<file path="src/rtl/bram_port_arbiter.sv">
// rtl/bram_port_arbiter.sv - two-requester round-robin arbiter with exclusive lock for one BRAM port
//
// Shares a single RAM port between requesters A and B. Grants are combinational,
// at most one per cycle, and a granted requester sees o_ack_x one cycle later
// together with the RAM's registered read data. A requester granted with its
// lock input high keeps sole ownership until it drops the lock.
//
// Ports:
//   i_clk, i_rst_n               clock, asynchronous active-low reset
//   i_req_x, i_write_x           request and direction (1 = write) from A / B
//   i_addr_x, i_data_x           address and write data from A / B
//   i_lock_x                     request or hold exclusive ownership
//   o_gnt_x                      request accepted this cycle
//   o_ack_x, o_data_x            response one cycle after the grant
//   o_mem_addr/data/write        RAM port drive
//   i_mem_data                   RAM registered read data (write-first)
module bram_port_arbiter #(
  parameter int DATA_WIDTH = 8,
  parameter int ADDR_WIDTH = 12
) (
  input  logic                  i_clk,
  input  logic                  i_rst_n,
  input  logic                  i_req_a,
  input  logic                  i_req_b,
  input  logic                  i_write_a,
  input  logic                  i_write_b,
  input  logic [ADDR_WIDTH-1:0] i_addr_a,
  input  logic [ADDR_WIDTH-1:0] i_addr_b,
  input  logic [DATA_WIDTH-1:0] i_data_a,
  input  logic [DATA_WIDTH-1:0] i_data_b,
  input  logic                  i_lock_a,
  input  logic                  i_lock_b,
  output logic                  o_gnt_a,
  output logic                  o_gnt_b,
  output logic                  o_ack_a,
  output logic                  o_ack_b,
  output logic [DATA_WIDTH-1:0] o_data_a,
  output logic [DATA_WIDTH-1:0] o_data_b,
  output logic [ADDR_WIDTH-1:0] o_mem_addr,
  output logic [DATA_WIDTH-1:0] o_mem_data,
  output logic                  o_mem_write,
  input  logic [DATA_WIDTH-1:0] i_mem_data
);

  typedef enum logic [1:0] {
    FREE   = 2'd0,
    LOCK_A = 2'd1,
    LOCK_B = 2'd2
  } state_t;

  state_t r_state;
  state_t w_next_state;
  logic   r_last_b;   // 1 = B was served most recently, so A wins the next tie
  logic   r_ack_a;
  logic   r_ack_b;
  logic   w_gnt_a;
  logic   w_gnt_b;

  always_ff @(posedge i_clk or negedge i_rst_n) begin
    if (!i_rst_n) begin
      r_state  <= FREE;
      r_last_b <= 1'b1;
      r_ack_a  <= 1'b0;
      r_ack_b  <= 1'b0;
    end else begin
      r_state <= w_next_state;
      if (w_gnt_a || w_gnt_b) begin
        r_last_b <= w_gnt_b;
      end
      r_ack_a <= w_gnt_a;
      r_ack_b <= w_gnt_b;
    end
  end

  // A held lock restricts the grant to its owner. When the owner drops its
  // lock, that same cycle falls through to normal FREE arbitration.
  always_comb begin
    w_gnt_a      = 1'b0;
    w_gnt_b      = 1'b0;
    w_next_state = r_state;
    if (r_state == LOCK_A && i_lock_a) begin
      w_gnt_a = i_req_a;
    end else if (r_state == LOCK_B && i_lock_b) begin
      w_gnt_b = i_req_b;
    end else begin
      w_next_state = FREE;
      if (i_req_a && i_req_b) begin
        w_gnt_a = r_last_b;
        w_gnt_b = !r_last_b;
      end else begin
        w_gnt_a = i_req_a;
        w_gnt_b = i_req_b;
      end
      // The lock is taken only by the access that actually wins the port.
      if (w_gnt_a && i_lock_a) begin
        w_next_state = LOCK_A;
      end else if (w_gnt_b && i_lock_b) begin
        w_next_state = LOCK_B;
      end
    end
  end

  always_comb begin
    o_mem_addr  = '0;
    o_mem_data  = '0;
    o_mem_write = 1'b0;
    if (w_gnt_a) begin
      o_mem_addr  = i_addr_a;
      o_mem_data  = i_data_a;
      o_mem_write = i_write_a;
    end else if (w_gnt_b) begin
      o_mem_addr  = i_addr_b;
      o_mem_data  = i_data_b;
      o_mem_write = i_write_b;
    end
  end

  assign o_gnt_a  = w_gnt_a;
  assign o_gnt_b  = w_gnt_b;
  assign o_ack_a  = r_ack_a;
  assign o_ack_b  = r_ack_b;
  assign o_data_a = r_ack_a ? i_mem_data : '0;
  assign o_data_b = r_ack_b ? i_mem_data : '0;

endmodule
</file>
<file path="config.mk">
export PLATFORM = ihp-sg13g2
export DESIGN_NAME = bram_port_arbiter
export DESIGN_NICKNAME = d
export VERILOG_FILES = /design/src/rtl/bram_port_arbiter.sv
export SDC_FILE = /design/constraint.sdc
export NUM_CORES = 1
export LEC_CHECK = 0
export ABC_AREA = 1
export BUFFER_PORTS_ARGS = -buffer_cell sg13g2_buf_2
export CAP_MARGIN = 20
export CORE_AREA = 30 30 93 96
export DETAILED_ROUTE_END_ITERATION = 16
export DIE_AREA = 0 0 123 126
export GPL_TIMING_DRIVEN = 0
export PLACE_DENSITY = 0.85
export SKIP_CTS_REPAIR_TIMING = 1
export SYNTH_ARGS = -nofsm -noshare
export SYNTH_HDL_FRONTEND = slang
export SYNTH_SLANG_ARGS = --single-unit
</file>
<file path="constraint.sdc">
create_clock -name i_clk -period 0.92 [get_ports i_clk]
set_input_delay 0.138 -clock i_clk [delete_from_list [all_inputs] [get_ports i_clk]]
set_output_delay 0.138 -clock i_clk [all_outputs]
set_load 0.01 [all_outputs]
</file>
==> results of run 1 <==
## logic make-up (layout without fill, tap and decap cells)
kind of cell,count (synthesis),after routing
buf+inv,25,146
simple gates,98,98
compound gates,3,3
flops,5,5
## worst max-delay path: stages, from the launching register on
cell and delay, ns:
dfrbpq_2 0.20, inv_2 0.03, nand3_1 0.11, nand2_1 0.07
nand2_2 0.10, buf_8 0.10, buf_16 0.08, nand2_2 0.04
nand2_2 0.07, buf_8 0.09
## path summary, 6_finish.rpt
path | startpoint | to | slack [ns] | cells past startpoint
setup / recovery | r_state[0] | o_mem_addr[9] | -0.26 | 9
hold / removal | i_rst_n | r_state[1] | 0.20 | 1
setup reg to reg | r_state[0] | o_ack_a | 0.10 | 6
hold reg to reg | r_state[0] | r_state[1] | 0.37 | 2
max in group asynchronous | i_rst_n | r_last_b | 0.69 | 1
min in group i_clk | i_lock_a | r_state[0] | 0.20 | 2
## layout make-up
cell class	instances	area (µm²)	area share [%]
clock buffer	3	27.2	0.982
clock inverter	1	5.44	0.196
inverter	19	107	3.86
timing repair buffer	117	1280	46.2
buffer	6	142	5.11
sequential	5	249	8.97
multi-input combinational	101	962	34.7
## state kept, by name, summed over array words and instances (netlist names)
signal,flops
r_last_b,1
r_state,2
o_ack_a,1
o_ack_b,1
## routing by layer
| layer | vias up | track usage (%) | routed length [µm] |
|---|---|---|---|
| Metal5 | - | 0 | 0 |
| Metal4 | 0 | 0 | 21 |
| Metal3 | 10 | 8.62 | 2850 |
| Metal2 | 465 | 12.9 | 3740 |
| Metal1 | 643 | - | - |
## power by group through the flow
stage	sequential (mW)	clock (mW)	combinational, mW
final	0.358	0.127	0.896
after floorplan	0.367	0	0.354
after global routing	0.360	0.136	0.963
after global placement	0.371	0	0.652
after CTS	0.354	0.130	0.698
after detailed placement	0.357	0	0.696
## cells in the final DEF (no fill, tap or decap), drive strengths merged
cell    Yosys  layout
a21o        2       2
a21oi       1       1
buf         6     126
dfrbpq      5       5
inv        19      20
nand2      67      67
nand3      22      22
nor2        4       4
nor2b       3       3
nor3        2       2
==> flow_metrics.env, run 1 <==
export IMPL_outcome="finished with violations"
export IMPL_violations="negative setup slack"
export IMPL_cts_root_buffer="buf_2"
export IMPL_finalCriticalPeriod_ns=1.18
export IMPL_htreeDepth=1
export IMPL_seq_power_share_pct=25.9
export IMPL_clock_path_buffers=2
export IMPL_p_leak_nw=104
export IMPL_drt_iter0_markers=62
export IMPL_post_route_util_pct=69.1
export IMPL_worstPathMaxFanout=8
export IMPL_tns_ns=-4.88
export IMPL_synth_fp_nets=187
export IMPL_ir_drop_mv=5.55
export IMPL_port_buffers=96
export IMPL_dp_hpwl_mm=5.61
export IMPL_numCtsBuffers=3
export IMPL_synth_top_cells_by_count="nand2_2 (41), nand2_1 (26), nand3_1 (22), inv_1 (18), buf_8 (6)"
export IMPL_muxShareOfSynthArea_pct=0
export IMPL_ys_warn_count=1
export IMPL_p_per_area_nw_per_um2=498
export IMPL_dp_cells=235
export IMPL_stdcell_area_um2=2770
export IMPL_well_tap_count=0
export IMPL_die_w_um=123
export IMPL_fmax_mhz=850
export IMPL_finalCritPeriodShare_pct=128
export IMPL_placed_area_um2=2380
export IMPL_synthFlopType="dfrbpq_1"
export IMPL_drv_fanout=0
export IMPL_fin_cells=252
export IMPL_fillers=223
export IMPL_synthDistinctLibCells=14
export IMPL_cp_required_ns=0.78
export IMPL_grt_max_degree=9
export IMPL_p_switching_uw=471
export IMPL_p_total_mw=1.38
export IMPL_synthCells=131
export IMPL_wl_per_cell_um=26.2
export IMPL_fin_nets=309
export IMPL_die_h_um=126
export IMPL_hold_path_class="in -> async"
export IMPL_cp_arrival_ns=1.04
export IMPL_layout_setup_ws_ns=-0.257
export IMPL_grt_overflow_total=0
export IMPL_yosys_area_share_simple_pct=63.6
export IMPL_syn2layout_area_growth_pct=91.6
export IMPL_drive_above_1_share_pct=65.1
export IMPL_startpoint_type="register"
export IMPL_grt_pass1_vias=1073
export IMPL_gp_congestion=0.606
export IMPL_worstSkewPairLatency_ns=0.15
export IMPL_grt_pass1_wl_mm=8.46
export IMPL_swShare_pct=34.1
export IMPL_fp_dieArea_um2=15500
export IMPL_dr_pass1_iters=4
export IMPL_avgViaCountPerCell=4.44
export IMPL_vias=1118
export IMPL_yosysSeqAreaShare_pct=16.9
export IMPL_pwr_share_clk_pct=9.2
export IMPL_synthXorXnorAreaFrac_pct=0
export IMPL_hold_violations=0
export IMPL_cts_tree="done"
export IMPL_synth_largest_area_cell="nand2_2"
export IMPL_clock_sinks=5
export IMPL_synth_area_um2=1450
export IMPL_worstMarginPinSlew_ns=0.166
export IMPL_rows=17
export IMPL_io_pins=97
export IMPL_rsz0062_at_grt="yes"
export IMPL_cp_end_kind="output pin"
export IMPL_ant_nets=0
export IMPL_hold_ws_ns=0.201
export IMPL_core_area_um2=4010
export IMPL_cap_viol_max_count=0
export IMPL_synth_seq_cells=5
export IMPL_final_max_slew_viol_count=0
export IMPL_clk_pin_slew_ns=0.04
export IMPL_finalWirelength_mm=6.61
export IMPL_crit_type="reg -> out"
export IMPL_synth_comb_area_leader="simple AND/OR/NAND/NOR gates"
export IMPL_syn_area_per_cell_um2=11.0
export IMPL_yosysTopAreaCellShare_pct=30.9
export IMPL_maxSlewHeadroom_pct=93.4
export IMPL_synth_compound_gate_area_share_pct=2.38
export IMPL_pre_cts_ws_ns=-0.256
export IMPL_internal_power_uw=909
export IMPL_start_util_pct=36.1
export IMPL_antenna_found_initial=0
export IMPL_grt_use_total_pct=5.24
export IMPL_antenna_cells=0
export IMPL_synth_area_leaders="nand2_2 (31%), dfrbpq_1 (17%), nand3_1 (14%)"
export IMPL_finalSetupViolations=23
export IMPL_fin_worst_skew_ns=0.00562
export IMPL_combPwrFrac_pct=64.9
export IMPL_post_route_drc_count=0
export IMPL_yosysMostFrequentCell="nand2_2"
Power figures use the tool's default switching activity.
==> inputs of run 2 (changes only) <==
--- a/config.mk
+++ b/config.mk
@@ -6,12 +6,13 @@
 export NUM_CORES = 1
 export LEC_CHECK = 0
 export ABC_AREA = 1
-export BUFFER_PORTS_ARGS = -buffer_cell sg13g2_buf_2
+export BUFFER_PORTS_ARGS = -buffer_cell sg13g2_buf_1
 export CAP_MARGIN = 20
 export CORE_AREA = 30 30 93 96
 export DETAILED_ROUTE_END_ITERATION = 16
 export DIE_AREA = 0 0 123 126
 export GPL_TIMING_DRIVEN = 0
+export MAX_ROUTING_LAYER = Metal4
 export PLACE_DENSITY = 0.85
 export SKIP_CTS_REPAIR_TIMING = 1
 export SYNTH_ARGS = -nofsm -noshare
==> constraint.sdc (replaced) <==
create_clock -name i_clk -period 1.19 [get_ports i_clk]
set_input_delay 0.1785 -clock i_clk [delete_from_list [all_inputs] [get_ports i_clk]]
set_output_delay 0.1785 -clock i_clk [all_outputs]
set_load 0.01 [all_outputs]
==> run 2 against run 1 <==
Net effect:
- the run still ends with negative setup slack unresolved
- total power down 27%
- via count down 3.5%
- sequential power down 23%
- largest power group unchanged
==> flow_metrics.env, run 2 (synthesis gave the netlist of run 1 again) <==
export IMPL_pwr_share_clk_pct=10.0
export IMPL_die_w_um=123
export IMPL_grt_pass1_wl_mm=8.27
export IMPL_grt_pass1_vias=1053
export IMPL_clock_path_buffers=2
export IMPL_fillers=245
export IMPL_core_area_um2=4010
export IMPL_finalCriticalPeriod_ns=1.24
export IMPL_startpoint_type="register"
export IMPL_antenna_cells=0
export IMPL_vias=1079
export IMPL_wl_per_cell_um=25.5
export IMPL_dr_pass1_iters=4
export IMPL_port_buffers=96
export IMPL_fin_worst_skew_ns=0.00310
export IMPL_hold_ws_ns=0.240
export IMPL_gp_congestion=0.753
export IMPL_use_metal2_pct=12.0
export IMPL_avgViaCountPerCell=4.25
export IMPL_swShare_pct=35.7
export IMPL_well_tap_count=0
export IMPL_worstPathCellList="inv_2 -> nand3_1 -> nand2_1 -> nand2_2 -> buf_8 -> buf_8 -> nand2_2 -> nand2_2 -> buf_8"
export IMPL_reg2reg_depth=6
export IMPL_grt_busiest_layer="Metal2"
export IMPL_metal4_length_um=59
export IMPL_cp_end_kind="output pin"
export IMPL_post_route_drc_count=0
export IMPL_clock_sinks=5
export IMPL_p_switching_uw=360
export IMPL_p_per_area_nw_per_um2=390
export IMPL_holdPathStages=2
export IMPL_violations="negative setup slack"
export IMPL_cts_tree="done"
export IMPL_fin_cells=254
export IMPL_ant_nets=0
export IMPL_crit_type="reg -> out"
export IMPL_critical_path_depth=9
export IMPL_worstPathMaxFanout=4
export IMPL_wl_metal3_mm=2.73
export IMPL_hold_violations=0
export IMPL_finalWirelength_mm=6.48
export IMPL_cp_arrival_ns=1.06
export IMPL_wl_metal2_mm=3.69
export IMPL_slowest_delay_ns=0.20
export IMPL_p_leak_nw=107
export IMPL_start_util_pct=36.1
export IMPL_largest_reg_flops=2
export IMPL_fp_dieArea_um2=15500
export IMPL_grt_util_metal3_pct=8.60
export IMPL_internal_power_uw=648
export IMPL_cp_required_ns=1.01
export IMPL_drive_above_1_share_pct=33.1
export IMPL_htreeDepth=1
export IMPL_cts_root_buffer="buf_2"
export IMPL_crit_slowest_cell="dfrbpq_2"
export IMPL_cpLargestDelayFamily="simple AND/OR/NAND/NOR gates"
export IMPL_finalSetupViolations=20
export IMPL_finalCritPeriodShare_pct=104
export IMPL_syn2layout_area_growth_pct=78.9
export IMPL_outcome="finished with violations"
export IMPL_io_pins=97
export IMPL_grt_use_total_pct=7.03
export IMPL_regArea_um2=249
export IMPL_rows=17
export IMPL_die_h_um=126
export IMPL_cap_viol_max_count=0
export IMPL_maxSlewHeadroom_pct=94.0
export IMPL_rsz0062_at_grt="yes"
export IMPL_final_max_slew_viol_count=0
export IMPL_multi_input_area_um2=958
export IMPL_worstSkewPairLatency_ns=0.15
export IMPL_seq_power_share_pct=27.4
export IMPL_fmax_mhz=808
export IMPL_clk_pin_slew_ns=0.04
export IMPL_layout_setup_ws_ns=-0.0477
export IMPL_drt_iter0_markers=76
export IMPL_combPwrFrac_pct=62.6
export IMPL_fin_nets=311
export IMPL_crit_buf_inv=4
export IMPL_worstMarginPinSlew_ns=0.150
export IMPL_dp_cells=235
export IMPL_dp_hpwl_mm=5.47
export IMPL_ir_drop_mv=7.58
export IMPL_use_metal4_pct=0
export IMPL_final_common_cell="buf_1"
export IMPL_numCtsBuffers=3
export IMPL_hold_path_class="in -> reg"
export IMPL_drv_fanout=0
export IMPL_grt_overflow_total=0
export IMPL_final_cell_mix="buf_1 (92), nand2_2 (42), nand2_1 (25)"
export IMPL_antenna_found_initial=0
export IMPL_top_register="r_state"
export IMPL_grt_max_degree=9
[run 2: cell types whose count changed in the layout (fill, tap and decap cells not counted), sizes merged]
cell / previous run / this run
buf: 126 / 128
[run 2: power by group through the flow]
stage | sequential [mW] | combinational, mW | clock, mW
after floorplan | 0.283 | 0.273 | 0
after global placement | 0.286 | 0.450 | 0
after detailed placement | 0.276 | 0.483 | 0
after CTS | 0.274 | 0.485 | 0.0995
after global routing | 0.278 | 0.685 | 0.109
final | 0.276 | 0.631 | 0.101
[run 2: routing by layer]
layer,part of all wire (%),vias to the layer above
Metal1,-,651
Metal2,57,422
Metal3,42,6
Metal4,0.91,0
Metal5,0,-
[run 2: per-stage QoR]
stage          setup TNS (ns)  util (%)  instance area [µm²]  setup slack [ns]  total power [mW]
2_1_floorplan               0         -                 1450             0.353             0.557
3_3_place_gp                0      53.4                 2140             0.151             0.737
3_5_place_dp            -1.05      54.9                 2200           -0.0807             0.760
4_1_cts                 -3.36      55.7                 2230            -0.205             0.859
5_1_grt                 -2.33      64.5                 2590            -0.136              1.07
6_report               -0.459      64.5                 2590           -0.0477              1.01
[run 2: final timing paths]
path | end | slack, ns | from
setup / recovery | o_mem_addr[4] | -0.05 | r_state[0]
hold / removal | r_state[0] | 0.24 | i_lock_a
setup reg to reg | o_ack_a | 0.34 | r_state[0]
hold reg to reg | r_state[1] | 0.38 | r_state[0]
max in group asynchronous | o_ack_a | 0.87 | i_rst_n
min in group asynchronous | r_state[0] | 0.29 | i_rst_n
[run 2: layout make-up]
| cell class | instances | share of cell area (%) |
|---|---|---|
| Inverter | 19 | 4.07 |
| Multi-Input combinational cell | 101 | 37.0 |
| Clock buffer | 3 | 1.05 |
| Timing Repair Buffer | 119 | 42.6 |
| Clock inverter | 1 | 0.210 |
| Sequential cell | 5 | 9.61 |
| Buffer | 6 | 5.47 |
==> inputs of run 3 (changes only) <==
--- a/config.mk
+++ b/config.mk
@@ -5,15 +5,14 @@
 export SDC_FILE = /design/constraint.sdc
 export NUM_CORES = 1
 export LEC_CHECK = 0
-export ABC_AREA = 1
 export BUFFER_PORTS_ARGS = -buffer_cell sg13g2_buf_1
 export CAP_MARGIN = 20
-export CORE_AREA = 30 30 93 96
+export CORE_MARGIN = 25
+export CORE_UTILIZATION = 45
 export DETAILED_ROUTE_END_ITERATION = 16
-export DIE_AREA = 0 0 123 126
 export GPL_TIMING_DRIVEN = 0
 export MAX_ROUTING_LAYER = Metal4
-export PLACE_DENSITY = 0.85
+export PLACE_DENSITY = 0.92
 export SKIP_CTS_REPAIR_TIMING = 1
 export SYNTH_ARGS = -nofsm -noshare
 export SYNTH_HDL_FRONTEND = slang
==> constraint.sdc (replaced) <==
create_clock -name i_clk -period 1.6 [get_ports i_clk]
set_input_delay 0.24 -clock i_clk [delete_from_list [all_inputs] [get_ports i_clk]]
set_output_delay 0.24 -clock i_clk [all_outputs]
set_load 0.01 [all_outputs]
==> run 3 against run 2 <==
Net effect:
- the run now ends clean
- clock-buffer cell count unchanged
- critical path depth down 2
- first-iteration DRC count up 57%
- core utilization up 5.9 points
- sequential power down 27%
- clock power down 35%
- register-to-register slack better by 0.16 ns
- flip-flop and latch count unchanged
- die area down 17%
- via count up 46%
- critical path type unchanged
- critical endpoint is now o_mem_data[5]
- largest cell class is now multi-input gates
- highest routed layer unchanged
==> flow_metrics.env, run 3 <==
export IMPL_r2r_start="r_last_b"
export IMPL_yosysMostFrequentCell="nand2_1"
export IMPL_grt_pass1_wl_mm=10.5
export IMPL_fp_dieArea_um2=12900
export IMPL_synth_largest_area_cell="nand2_1"
export IMPL_worstSkewPairLatency_ns=0.14
export IMPL_hold_violations=0
export IMPL_antenna_found_initial=0
export IMPL_combPwrFrac_pct=57.6
export IMPL_layout_setup_ws_ns=0.133
export IMPL_syn_area_per_cell_um2=10.8
export IMPL_synthFlopType="dfrbpq_1"
export IMPL_ff2ff_setup_slack_ns=0.50
export IMPL_holdPathStages=3
export IMPL_p_per_area_nw_per_um2=235
export IMPL_crit_type="reg -> out"
export IMPL_die_h_um=114
export IMPL_cpLargestDelayFamily="buffers and inverters"
export IMPL_startpoint_type="register"
export IMPL_drive_above_1_share_pct=3.15
export IMPL_numCtsBuffers=3
export IMPL_worstPathCellList="nand3b_1 -> buf_1 -> buf_1 -> buf_1 -> a221oi_1 -> a21o_1 -> buf_1"
export IMPL_yosysSeqAreaShare_pct=13.5
export IMPL_cts_tree="done"
export IMPL_p_leak_nw=80.3
export IMPL_well_tap_count=0
export IMPL_io_pins=97
export IMPL_crit_buf_inv=4
export IMPL_gp_congestion=0.765
export IMPL_swShare_pct=38.8
export IMPL_final_max_slew_viol_count=0
export IMPL_final_common_cell="buf_1"
export IMPL_slowest_delay_ns=0.21
export IMPL_largest_reg_flops=2
export IMPL_crit_slowest_cell="dfrbpq_1"
export IMPL_min_from="i_lock_a"
export IMPL_htreeDepth=1
export IMPL_grt_max_degree=9
export IMPL_dp_hpwl_mm=6.28
export IMPL_final_cell_mix="buf_1 (131), nand2_1 (46), a21o_1 (22)"
export IMPL_ys_warn_count=1
export IMPL_path_common_cell="buf_1"
export IMPL_cap_viol_max_count=0
export IMPL_reg2reg_depth=6
export IMPL_fin_worst_skew_ns=0.00103
export IMPL_worstPathMaxFanout=8
export IMPL_p_switching_uw=245
export IMPL_clock_path_buffers=2
export IMPL_start_util_pct=47.9
export IMPL_clock_sinks=5
export IMPL_pre_cts_ws_ns=0.181
export IMPL_synth_area_um2=1820
export IMPL_cp_end_kind="output pin"
export IMPL_post_route_drc_count=0
export IMPL_r2r_end="o_ack_a"
export IMPL_core_area_um2=3800
export IMPL_clk_pin_slew_ns=0.03
export IMPL_tns_ns=0
export IMPL_ant_nets=0
export IMPL_avgViaCountPerCell=5.50
export IMPL_cp_required_ns=1.36
export IMPL_synth_fp_nets=224
export IMPL_hold_end="r_state[0]"
export IMPL_die_w_um=114
export IMPL_rows=16
export IMPL_dr_pass1_iters=4
export IMPL_antenna_cells=0
export IMPL_synthCells=168
export IMPL_outcome="completed"
export IMPL_ir_drop_mv=2.15
export IMPL_worstMarginPinSlew_ns=0.174
export IMPL_vias=1573
export IMPL_seq_power_share_pct=31.9
export IMPL_top_register="r_state"
export IMPL_cp_arrival_ns=1.23
export IMPL_internal_power_uw=386
export IMPL_maxSlewHeadroom_pct=93.1
export IMPL_drt_iter0_markers=119
export IMPL_finalCriticalPeriod_ns=1.47
export IMPL_syn2layout_area_growth_pct=47.3
export IMPL_grt_use_total_pct=10.3
export IMPL_finalCritPeriodShare_pct=91.7
export IMPL_yosysTopAreaCellShare_pct=18.3
export IMPL_dp_cells=282
export IMPL_synth_seq_cells=5
export IMPL_port_buffers=94
export IMPL_grt_pass1_vias=1572
export IMPL_grt_overflow_total=0
export IMPL_drv_fanout=0
export IMPL_finalSetupViolations=0
export IMPL_fin_cells=286
export IMPL_finalWirelength_mm=7.02
export IMPL_fmax_mhz=682
export IMPL_synthDistinctLibCells=18
export IMPL_synth_area_leaders="nand2_1 (18%), a221oi_1 (17%), a21o_1 (15%)"
export IMPL_cts_root_buffer="buf_2"
export IMPL_synth_top_cells_by_count="nand2_1 (46), a21o_1 (22), a21oi_1 (21), a221oi_1 (21), and2_1 (19)"
export IMPL_pwr_share_clk_pct=10.5
export IMPL_wl_per_cell_um=24.5
export IMPL_hold_path_class="in -> reg"
export IMPL_rsz0062_at_grt="no"
export IMPL_fin_nets=343
run 3: cell types whose count changed after synthesis, sizes merged, moves of 16 or more:
| cell | change |
|---|---|
| a21o | +20 |
| a21oi | +20 |
| a221oi | +21 |
| and2 | +19 |
| buf | +16 |
| inv | -18 |
| nand2 | -21 |
| nand3 | -22 |
run 3: layer usage:
layer | part of all wire [%] | vias to the layer above | global-route usage (%) | wire length [µm]
Metal4 | 4.2 | 0 | 0 | 294
Metal3 | 44 | 66 | 11.2 | 3110
Metal1 | - | 839 | - | -
Metal5 | 0 | - | - | 0
Metal2 | 52 | 668 | 19.4 | 3620
run 3: per-stage QoR:
step | total power, mW | instance area [µm²] | hold WS, ns | util [%]
floorplan | 0.407 | 1820 | 0.320 | -
global placement | 0.537 | 2500 | 0.350 | 65.8
detailed placement | 0.566 | 2650 | 0.350 | 69.6
CTS | 0.632 | 2680 | 0.267 | 70.5
global route | 0.680 | 2680 | 0.284 | 70.5
finish | 0.631 | 2680 | 0.272 | 70.5
run 3: cell families (layout without fill, tap and decap cells):
logic type,Yosys count,after routing,share of synthesized area (%)
DFF,5,5,13.5
and+or+nand+nor,72,72,31.7
buffers and inverters,23,141,10.2
AOI/OAI and AO/OA,68,68,44.7
run 3: power groups by stage:
stage                     registers (mW)  clock network (mW)  logic [mW]
after global placement             0.208                   0       0.328
after global routing               0.204              0.0707       0.405
after floorplan                    0.206                   0       0.201
after CTS                          0.201              0.0668       0.364
final                              0.201              0.0661       0.364
after detailed placement           0.203                   0       0.363
run 3: how the worst max path moves through the flow:
stage | start | cells past startpoint | slack (ns) | endpoint
finish | r_state[0] | 7 | 0.13 | o_mem_data[5]
global route | r_state[0] | 7 | 0.02 | o_mem_data[3]
CTS | r_last_b | 7 | 0.13 | o_gnt_a
detailed placement | i_req_b | 8 | 0.18 | o_gnt_a
global placement | i_lock_b | 7 | 0.30 | o_mem_addr[9]
floorplan | i_req_b | 6 | 0.47 | o_gnt_a
run 3: area by class of cell:
cell class / instances / area [µm²]
Clock inverter: 1 / 5.44
Inverter: 1 / 5.44
Timing Repair Buffer: 114 / 827
Sequential cell: 5 / 245
Multi-Input combinational cell: 140 / 1390
Clock buffer: 3 / 27.2
Fill cell: 223 / 1120
Buffer: 22 / 180
run 3: worst register-to-register path, delay by kind of cell (launching register included):
kind	cells	stage delay (ns)
AND/OR/NAND/NOR	2	0.24
AO/OA/AOI/OAI	1	0.16
flip-flops	1	0.21
buffers and inverters	3	0.37
